<file path="src/rtl/hdmi_fetch_ctrl.sv">
// Raster timing generator with a burst prefetcher that feeds pixel words from frame memory
// through a small FIFO. The fetch address and the FIFO rewind together at the start of vertical blank.
module hdmi_fetch_ctrl #(
    parameter int H_ACTIVE   = 640,
    parameter int H_TOTAL    = 800,
    parameter int HS_START   = 656,
    parameter int HS_END     = 752,
    parameter int V_ACTIVE   = 480,
    parameter int V_TOTAL    = 525,
    parameter int VS_START   = 490,
    parameter int VS_END     = 492,
    parameter int BURST      = 8,
    parameter int FIFO_DEPTH = 16
) (
    input  logic        pixclk,
    input  logic        reset,
    input  logic        enable,
    output logic        rd_req,
    output logic [18:0] rd_addr,
    input  logic        rd_ack,
    input  logic        rd_valid,
    input  logic [15:0] rd_data,
    output logic [15:0] pix_data,
    output logic        draw_area,
    output logic        hsync,
    output logic        vsync,
    output logic        frame_start,
    output logic        underflow
);
    localparam int XW = $clog2(H_TOTAL);
    localparam int YW = $clog2(V_TOTAL);
    localparam int PW = (FIFO_DEPTH > 1) ? $clog2(FIFO_DEPTH) : 1;
    localparam int CW = $clog2(FIFO_DEPTH + 1);
    localparam int BW = $clog2(BURST + 1);
    localparam logic [18:0] FRAME_WORDS = 19'(H_ACTIVE * V_ACTIVE);

    localparam logic [1:0] S_IDLE = 2'd0;
    localparam logic [1:0] S_REQ  = 2'd1;
    localparam logic [1:0] S_DATA = 2'd2;

    logic [XW-1:0] x_q, x_d;
    logic [YW-1:0] y_q, y_d;
    logic          x_wrap, vis, hs, vs, sof, vblank;

    assign x_wrap = (int'(x_q) == H_TOTAL - 1);
    assign vis    = (int'(x_q) < H_ACTIVE) && (int'(y_q) < V_ACTIVE);
    assign hs     = (int'(x_q) >= HS_START) && (int'(x_q) < HS_END);
    assign vs     = (int'(y_q) >= VS_START) && (int'(y_q) < VS_END);
    assign sof    = (x_q == '0) && (y_q == '0);
    assign vblank = (x_q == '0) && (int'(y_q) == V_ACTIVE);

    always_comb begin
        x_d = x_wrap ? '0 : x_q + XW'(1);
        y_d = y_q;
        if (x_wrap) y_d = (int'(y_q) == V_TOTAL - 1) ? '0 : y_q + YW'(1);
    end

    always_ff @(posedge pixclk or negedge reset) begin
        if (!reset) begin
            x_q <= '0;
            y_q <= '0;
        end else begin
            x_q <= x_d;
            y_q <= y_d;
        end
    end

    logic          active_q;
    logic [1:0]    state_q, state_d;
    logic [18:0]   fetch_addr_q, fetch_addr_d;
    logic [18:0]   req_addr_q, req_addr_d;
    logic [BW-1:0] beat_q, beat_d;
    logic          drop_q, drop_d;

    logic [15:0]   mem_q [FIFO_DEPTH];
    logic [PW-1:0] wr_ptr_q, rd_ptr_q;
    logic [CW-1:0] cnt_q, cnt_d;
    logic          push, pop, starve, credit_ok;

    assign credit_ok = (int'(cnt_q) + BURST) <= FIFO_DEPTH;
    assign push      = (state_q == S_DATA) && rd_valid && !drop_q && !vblank;
    assign pop       = vis && active_q && (cnt_q != '0);
    assign starve    = vis && active_q && (cnt_q == '0);
    assign cnt_d     = cnt_q + CW'(push) - CW'(pop);

    function automatic logic [PW-1:0] ptr_inc(input logic [PW-1:0] p);
        return (int'(p) == FIFO_DEPTH - 1) ? '0 : p + PW'(1);
    endfunction

    always_comb begin
        state_d      = state_q;
        fetch_addr_d = fetch_addr_q;
        req_addr_d   = req_addr_q;
        beat_d       = beat_q;
        drop_d       = drop_q;
        case (state_q)
            S_IDLE: begin
                if (active_q && !vblank && (fetch_addr_q < FRAME_WORDS) && credit_ok) begin
                    state_d    = S_REQ;
                    req_addr_d = fetch_addr_q;
                end
            end
            S_REQ: begin
                if (rd_ack) begin
                    state_d = S_DATA;
                    beat_d  = '0;
                    if (!drop_q) fetch_addr_d = fetch_addr_q + 19'(BURST);
                end
            end
            S_DATA: begin
                if (rd_valid) begin
                    beat_d = beat_q + BW'(1);
                    if (int'(beat_q) == BURST - 1) begin
                        state_d = S_IDLE;
                        drop_d  = 1'b0;
                    end
                end
            end
            default: state_d = S_IDLE;
        endcase
        // A burst still in flight at the rewind belongs to the old frame: finish it, keep none of it.
        if (vblank) begin
            fetch_addr_d = '0;
            drop_d       = (state_d != S_IDLE);
        end
    end

    always_ff @(posedge pixclk or negedge reset) begin
        if (!reset) begin
            active_q     <= 1'b0;
            state_q      <= S_IDLE;
            fetch_addr_q <= '0;
            req_addr_q   <= '0;
            beat_q       <= '0;
            drop_q       <= 1'b0;
        end else begin
            if (vblank) active_q <= enable;
            state_q      <= state_d;
            fetch_addr_q <= fetch_addr_d;
            req_addr_q   <= req_addr_d;
            beat_q       <= beat_d;
            drop_q       <= drop_d;
        end
    end

    always_ff @(posedge pixclk or negedge reset) begin
        if (!reset) begin
            wr_ptr_q <= '0;
            rd_ptr_q <= '0;
            cnt_q    <= '0;
        end else if (vblank) begin
            wr_ptr_q <= '0;
            rd_ptr_q <= '0;
            cnt_q    <= '0;
        end else begin
            if (push) wr_ptr_q <= ptr_inc(wr_ptr_q);
            if (pop)  rd_ptr_q <= ptr_inc(rd_ptr_q);
            cnt_q <= cnt_d;
        end
    end

    always_ff @(posedge pixclk) begin
        if (push) mem_q[wr_ptr_q] <= rd_data;
    end

    logic        draw_q, hs_q, vs_q, sof_q, under_q;
    logic [15:0] pix_q;

    always_ff @(posedge pixclk or negedge reset) begin
        if (!reset) begin
            draw_q  <= 1'b0;
            hs_q    <= 1'b0;
            vs_q    <= 1'b0;
            sof_q   <= 1'b0;
            pix_q   <= '0;
            under_q <= 1'b0;
        end else begin
            draw_q <= vis;
            hs_q   <= hs;
            vs_q   <= vs;
            sof_q  <= sof;
            pix_q  <= pop ? mem_q[rd_ptr_q] : 16'h0000;
            if (starve) under_q <= 1'b1;
        end
    end

    assign rd_req      = (state_q == S_REQ);
    assign rd_addr     = req_addr_q;
    assign pix_data    = pix_q;
    assign draw_area   = draw_q;
    assign hsync       = hs_q;
    assign vsync       = vs_q;
    assign frame_start = sof_q;
    assign underflow   = under_q;
endmodule

</file>
<file path="config.mk">
export PLATFORM = ihp-sg13g2
export DESIGN_NAME = hdmi_fetch_ctrl
export DESIGN_NICKNAME = d
export VERILOG_FILES = /design/src/rtl/hdmi_fetch_ctrl.sv
export SDC_FILE = /design/constraint.sdc
export NUM_CORES = 1
export LEC_CHECK = 0
export ABC_AREA = 1
export BUFFER_PORTS_ARGS = -buffer_cell sg13g2_buf_2
export CORE_MARGIN = 25
export CORE_UTILIZATION = 45
export CTS_BUF_LIST = sg13g2_buf_4 sg13g2_buf_8
export CTS_CLUSTER_DIAMETER = 200
export CTS_CLUSTER_SIZE = 4
export DETAILED_ROUTE_END_ITERATION = 7
export HOLD_SLACK_MARGIN = 0.1
export PLACE_DENSITY = 0.75
export SYNTH_ARGS = -nofsm -noshare
export SYNTH_HDL_FRONTEND = slang
export SYNTH_SLANG_ARGS = --single-unit
</file>
<file path="constraint.sdc">
create_clock -name pixclk -period 2.5 [get_ports pixclk]
set_clock_uncertainty 0.15 [all_clocks]
set_input_delay 0.125 -clock pixclk [delete_from_list [all_inputs] [get_ports pixclk]]
set_output_delay 0.125 -clock pixclk [all_outputs]
set_load 0.05 [all_outputs]
</file>
==> results.toml, run 1 <==
[run_status]
status = "finished, violations left"
failed_checks = "fanout limit"

[run]
maxCapViolations = 0

[clock_tree]
cts_tree = "built"
clockRootBuffer = "buf_8"
ctsResizeCount = 0
clk_latency_ps = 340
clk_pin_slew_ps = 20
clock_path_buffers = 3
cts_setup_buffers = 0
cts.sinks = 350
htreeDepth = 4
numCtsBuffers = 105
hold_buffers = 20

[route]
drc_errors = 0
viasPerCell = 5.91
vias = 13500
finalWirelength_um = 59600
wire_per_inst_um = 26.1
wl_metal3_um = 27000
postRouteAntennaNets = 0
drt_first_pass_iters = 5
metal2Wirelength_um = 29800
wl_metal4_um = 2730
drtIter0Drc = 774

[worst_setup_path]
ff2ff_setup_slack_ps = 380
path_buf_inv = 3
worstPathArrival_ps = 2170
r2r_start = "state_q[1]$_DFF_PN0_"
crit_family = "simple AND/OR/NAND/NOR gates"
crit_fanout = 8
crit_path_start_kind = "register"
r2r-end = "mem_q[13][10]$_DFFE_PP_"
worstPathCellList = "inv_4, nor2_1, nand2_2, nor2_2, nand2_1, nor3_2, nand2_1, buf_1, buf_1, o21ai_1"
critical-path-slowest-cell = "nand2_1"
cp-end-kind = "register"
worst_ep_required_time_ps = 2550
cp_slowest_stage_delay_ps = 360
rr_worst_depth = 10
path_class = "register to register"

[grt]
grt_remaining_overflow = 0
grt_max_degree = 17
grt_antenna_before_repair = 0
grt_pass1_vias = 13600
grt_util_all_layers = 0.0836
grt_pass1_wl_um = 92400

[yosys]
synth_compound_area_frac = 0.154
yosysWarnings = 1
yosysUniqueCellTypes = 35
syn_area_per_cell_um2 = 16.3
syn_inst = 1769
synth_comb_area_leader = "simple AND/OR/NAND/NOR gates"
synth-seq-cells = 350
yosysTopAreaCell = "dfrbpq_1"
synth-xor-area-share = 0.00603
yosys.area_share.simple = 0.186
synth_area_leaders = "dfrbpq_1 59%, o21ai_1 11%, nand2_1 8.8%"
synth.mux.area_fraction = 0.00251
yosysSeqAreaShare = 0.593
syn_area_um2 = 28900
synth_top_area_frac = 0.593

[floorplanning]
die_y_um = 303
die_area_um2 = 92100
num_rows = 66
initial_utilization = 0.458
nWellTaps = 0
io_pins = 62
die_w_um = 303
coreArea_um2 = 63100

[power_and_ir_drop]
ir_drop_mv = 10.2
powerDensity_nw_per_um2 = 492
p_leak_nw = 1970
total_power_w = 0.0171

[finish]
num_antenna_cells = 0
fill_cells = 3426
area_growth_pct = 20.0
drive_above_1_share = 0.0958
design_area_um2 = 34700
final_common_cell = "o21ai_1"
layout_common_cells = "363 x o21ai_1, 351 x nand2_1, 350 x dfrbpq_1, 256 x tiehi, 182 x buf_1"
nets = 2299

[sta]
tns_ps = 0
fmax_mhz = 472
hold_viol = 0
drv_fanout = 1
finalSetupViolCount = 0
maxSlewHeadroom = 0.823
final_max_slew_viol_count = 0
rsz0062_at_grt = "false"
tightestPinTransition_ps = 443
fin_crit_sh = 0.848
hold_ws_ps = 113
period_needed_ps = 2120

[place]
hpwl_um = 44200
dpl_cell_area_um2 = 31700
io_buffers = 58
gp_congestion = 0.495

[min_path]
hold-path-cell-count = 1
hold_path_class = "register to register"
hold_end = "frame_start$_DFF_PN0_"
min_from = "y_q[9]$_DFFE_PN0P_"
power by group:
group          internal [W]  switching [W]
combinational      0.000672       0.000954
clock               0.00330        0.00175
sequential          0.00979       0.000587
cells in the mapped netlist (all sizes together):
library cell	n
tielo	1
nor2	150
nand4	4
nor3	55
buf	122
o21ai	363
xnor2	9
or2	1
mux2	4
nor4	25
nand3	43
and3	1
inv	124
a21oi	96
a221oi	6
xor2	3
and2	6
a21o	8
nand2	373
or4	1
dfrbpq	350
nand2b	4
nor2b	10
tiehi	1
a22oi	9
per-layer routing:
metal,track usage,share of wire,up-vias
Metal4,0.00454,0.046,6
Metal1,-,-,6927
Metal5,0,0.0011,-
Metal3,0.138,0.45,358
Metal2,0.198,0.50,6222
final cells by class:
| type | count | area [um^2] | area share |
|---|---|---|---|
| Sequential cell | 350 | 17100 | 0.494 |
| Multi-Input combinational cell | 1171 | 10100 | 0.290 |
| Clock buffer | 113 | 2670 | 0.0769 |
| Timing Repair Buffer | 267 | 2240 | 0.0645 |
| Tie cell | 259 | 1880 | 0.0542 |
| Inverter | 124 | 682 | 0.0197 |
| Clock inverter | 1 | 7.26 | 0.000209 |
worst register-to-register path, delay by kind of cell (launching register included):
family	cells	stage delay, ps
compound gates	1	110
simple gates	6	1030
buf+inv	3	470
flops	1	220
state kept, by name, summed over array words and instances, names as in the netlist, 2 cells and up:
signal,cells
y_q,10
mem_q,256
cnt_q,5
rd_addr,16
pix_data,16
fetch_addr_q,16
wr_ptr_q,4
state_q,2
x_q,10
rd_ptr_q,4
beat_q,4
metrics by stage:
| stage | util | setup slack, ps | std cells |
|---|---|---|---|
| 2_1_floorplan | - | 1060 | 2026 |
| 3_3_place_gp | 0.502 | 496 | 2151 |
| 3_5_place_dp | 0.502 | 446 | 2151 |
| 4_1_cts | 0.550 | 421 | 2285 |
| 5_1_grt | 0.550 | 239 | 2285 |
| 6_report | 0.550 | 380 | 2285 |
worst max-delay path by stage:
stage                               startpoint  cells past startpoint                      endpoint
after global placement      y_q[6]$_DFFE_PN0P_                     10       mem_q[13][10]$_DFFE_PP_
final                     state_q[1]$_DFF_PN0_                     10       mem_q[13][10]$_DFFE_PP_
after detailed placement  state_q[1]$_DFF_PN0_                     10       mem_q[13][10]$_DFFE_PP_
after CTS                 state_q[1]$_DFF_PN0_                     10       mem_q[13][10]$_DFFE_PP_
after floorplan           state_q[1]$_DFF_PN0_                     14  fetch_addr_q[18]$_DFFE_PN0P_
after global routing        y_q[6]$_DFFE_PN0P_                     10       mem_q[13][10]$_DFFE_PP_
cells by family (layout without fill, tap and decap cells):
family | after synthesis | in the layout
AO/OA/AOI/OAI | 482 | 482
XOR/XNOR | 12 | 12
buffers and inverters | 246 | 505
flip-flops | 350 | 350
multiplexers | 4 | 4
other | 2 | 259
AND/OR/NAND/NOR | 673 | 673
No activity file was read; power rests on OpenSTA's default activity.
==> inputs of run 2 (changes only) <==
Settings changed: ABC_AREA 1 to 0, PLACE_DENSITY 0.75 to 0.74.
Clock period 2.5 ns to 2.2 ns, I/O delays scaled along.
==> run 2 against run 1 <==
- the run still ends with fanout limit unresolved
- synthesized cell count down 34%
- global-route usage down 1.2 points
- non-clock buffer count down 43
- power up 13%
- first-iteration DRC count down 42%
- worst hold slack better by 36 ps
- maximum frequency up 2.7%
- sequential power up 11%
- critical path type unchanged
==> results.toml, run 2 <==
[place]
hpwl_um = 37200
gp_congestion = 0.495
io_buffers = 58
dpl_cell_area_um2 = 31600

[worst_setup_path]
cp_slowest_stage_delay_ps = 280
r2r-end = "mem_q[8][9]$_DFFE_PP_"
crit_path_start_kind = "register"
cp_common_cell = "buf_1"
worst_ep_required_time_ps = 2270
ff2ff_setup_slack_ps = 140
r2r_start = "y_q[5]$_DFFE_PN0P_"
crit_fanout = 7
worstPathArrival_ps = 2130
critical-path-slowest-cell = "nand4_1"
path_class = "register to register"
worstPathCellList = "and2_1, nand4_1, nor2_2, buf_1, or4_1, buf_1, mux2_1"
cp-end-kind = "register"
rr_worst_depth = 7

[clock_tree]
clockRootBuffer = "buf_8"
htreeDepth = 4
cts_tree = "built"
clk_pin_slew_ps = 20
cts.sinks = 350
clock_path_buffers = 3
clk_latency_ps = 340
numCtsBuffers = 105

[floorplanning]
nWellTaps = 0
coreArea_um2 = 64800
io_pins = 62
num_rows = 67
die_y_um = 307
die_area_um2 = 94000
initial_utilization = 0.457
die_w_um = 307

[yosys]
syn_inst = 1171
synth_top_area_frac = 0.579
synth_area_leaders = "dfrbpq_1 58%, mux2_1 17%, mux4_1 7.7%"
yosysSeqAreaShare = 0.579
synth_ff_type = "dfrbpq_1"
syn_area_um2 = 29600
synth_common_cells = "350 x dfrbpq_1, 279 x mux2_1, 71 x buf_1"
yosysMostFrequentCell = "dfrbpq_1"
syn_area_per_cell_um2 = 25.3
synth-seq-cells = 350
yosysTopAreaCell = "dfrbpq_1"
yosysUniqueCellTypes = 38
yosysWarnings = 1

[sta]
finalSetupViolCount = 0
final_max_slew_viol_count = 0
maxSlewHeadroom = 0.745
fmax_mhz = 484
hold_viol = 0
fin_crit_sh = 0.939
drv_fanout = 1
tns_ps = 0
rsz0062_at_grt = "false"
period_needed_ps = 2060
tightestPinTransition_ps = 640

[finish]
largest_reg_flops = 256
drive_above_1_share = 0.131
nets = 1649
design_area_um2 = 34600
final_common_cell = "dfrbpq_1"
num_antenna_cells = 0
top_register = "mem_q"
fill_cells = 3345
area_growth_pct = 16.8
layout_common_cells = "350 x dfrbpq_1, 279 x mux2_1, 256 x tiehi, 118 x buf_8, 115 x buf_1"

[min_path]
hold-path-cell-count = 1
min_from = "underflow$_DFFE_PN0P_"
hold_path_class = "register to register"
hold_end = "underflow$_DFFE_PN0P_"

[power_and_ir_drop]
ir_drop_mv = 5.89
p_leak_nw = 2120
power_frac_seq = 0.596
swShare = 0.171
internal_power_w = 0.0159
p_switching_w = 0.00329
total_power_w = 0.0192
combPwrFrac = 0.106
powerDensity_nw_per_um2 = 555
clock_power_share = 0.298

[grt]
grt_pass1_vias = 10900
grt_max_degree = 17
grt_util_all_layers = 0.0715
grt_antenna_before_repair = 0
grt_remaining_overflow = 0
grt_pass1_wl_um = 78700

[route]
drtIter0Drc = 451
wire_per_inst_um = 31.2
postRouteAntennaNets = 0
drc_errors = 0
drt_first_pass_iters = 5
vias = 9988
finalWirelength_um = 51000
viasPerCell = 6.11

[run_status]
status = "finished, violations left"
failed_checks = "fanout limit"

[run]
maxCapViolations = 0
## run 2: worst max path at each step
stage | start | end | slack, ps | depth (start not counted)
floorplan | state_q[0]$_DFF_PN0_ | mem_q[10][10]$_DFFE_PP_ | 720 | 10
global placement | state_q[1]$_DFF_PN0_ | mem_q[10][10]$_DFFE_PP_ | 110 | 6
detailed placement | state_q[1]$_DFF_PN0_ | mem_q[10][12]$_DFFE_PP_ | 100 | 6
CTS | state_q[1]$_DFF_PN0_ | mem_q[10][14]$_DFFE_PP_ | 80 | 6
global route | y_q[5]$_DFFE_PN0P_ | mem_q[8][9]$_DFFE_PP_ | 9 | 7
finish | y_q[5]$_DFFE_PN0P_ | mem_q[8][9]$_DFFE_PP_ | 140 | 7
## run 2: routing by layer
metal	up-vias	wire, um	track usage
Metal1	5229	-	-
Metal2	4620	26500	0.169
Metal3	136	23600	0.121
Metal4	3	811	0.000955
Metal5	-	28	0
## run 2: worst max-delay path: cells and delay by family (launching register included)
kind / cells / cell delay [ps]
simple gates: 4 / 910
buf+inv: 2 / 430
flops: 1 / 230
mux: 1 / 220
## run 2: power groups by stage
stage,registers (W),clock network (W),logic [W]
detailed placement,0.0115,0,0.00198
global route,0.0116,0.00603,0.00223
floorplan,0.0113,0,0.00179
global placement,0.0115,0,0.00192
CTS,0.0115,0.00574,0.00203
finish,0.0115,0.00573,0.00203
## run 2: cell families after synthesis
kind of cell,count (synthesis),synth area share
other,2,0.000490
flip-flops,350,0.579
multiplexers,339,0.248
AND/OR/NAND/NOR,211,0.0678
XOR/XNOR,35,0.0171
buffers and inverters,144,0.0576
AO/OA/AOI/OAI,90,0.0304
## run 2: stage by stage
stage	hold WS [ps]	util	setup WS [ps]	cells
floorplan	57.0	-	717	1428
global placement	140	0.487	107	1499
detailed placement	147	0.487	103	1499
CTS	151	0.534	78.1	1633
global route	157	0.534	9.47	1635
finish	149	0.534	135	1635
## run 2: cell type report
type / count / area, um^2 / share of cell area
clock buffer: 113 / 2670 / 0.0770
tie: 259 / 1880 / 0.0543
inverter: 13 / 70.8 / 0.00204
sequential: 350 / 17100 / 0.495
timing repair buffer: 224 / 2070 / 0.0597
clock inverter: 1 / 7.26 / 0.000210
multi-input combinational: 675 / 10800 / 0.311
## run 2: what timing repair did
action                     4_1_cts  5_1_grt
hold buffers                    20        0
resized for setup                0        3
setup endpoints to repair        0       31
hold endpoints to repair       210        0
setup buffers                    0        2
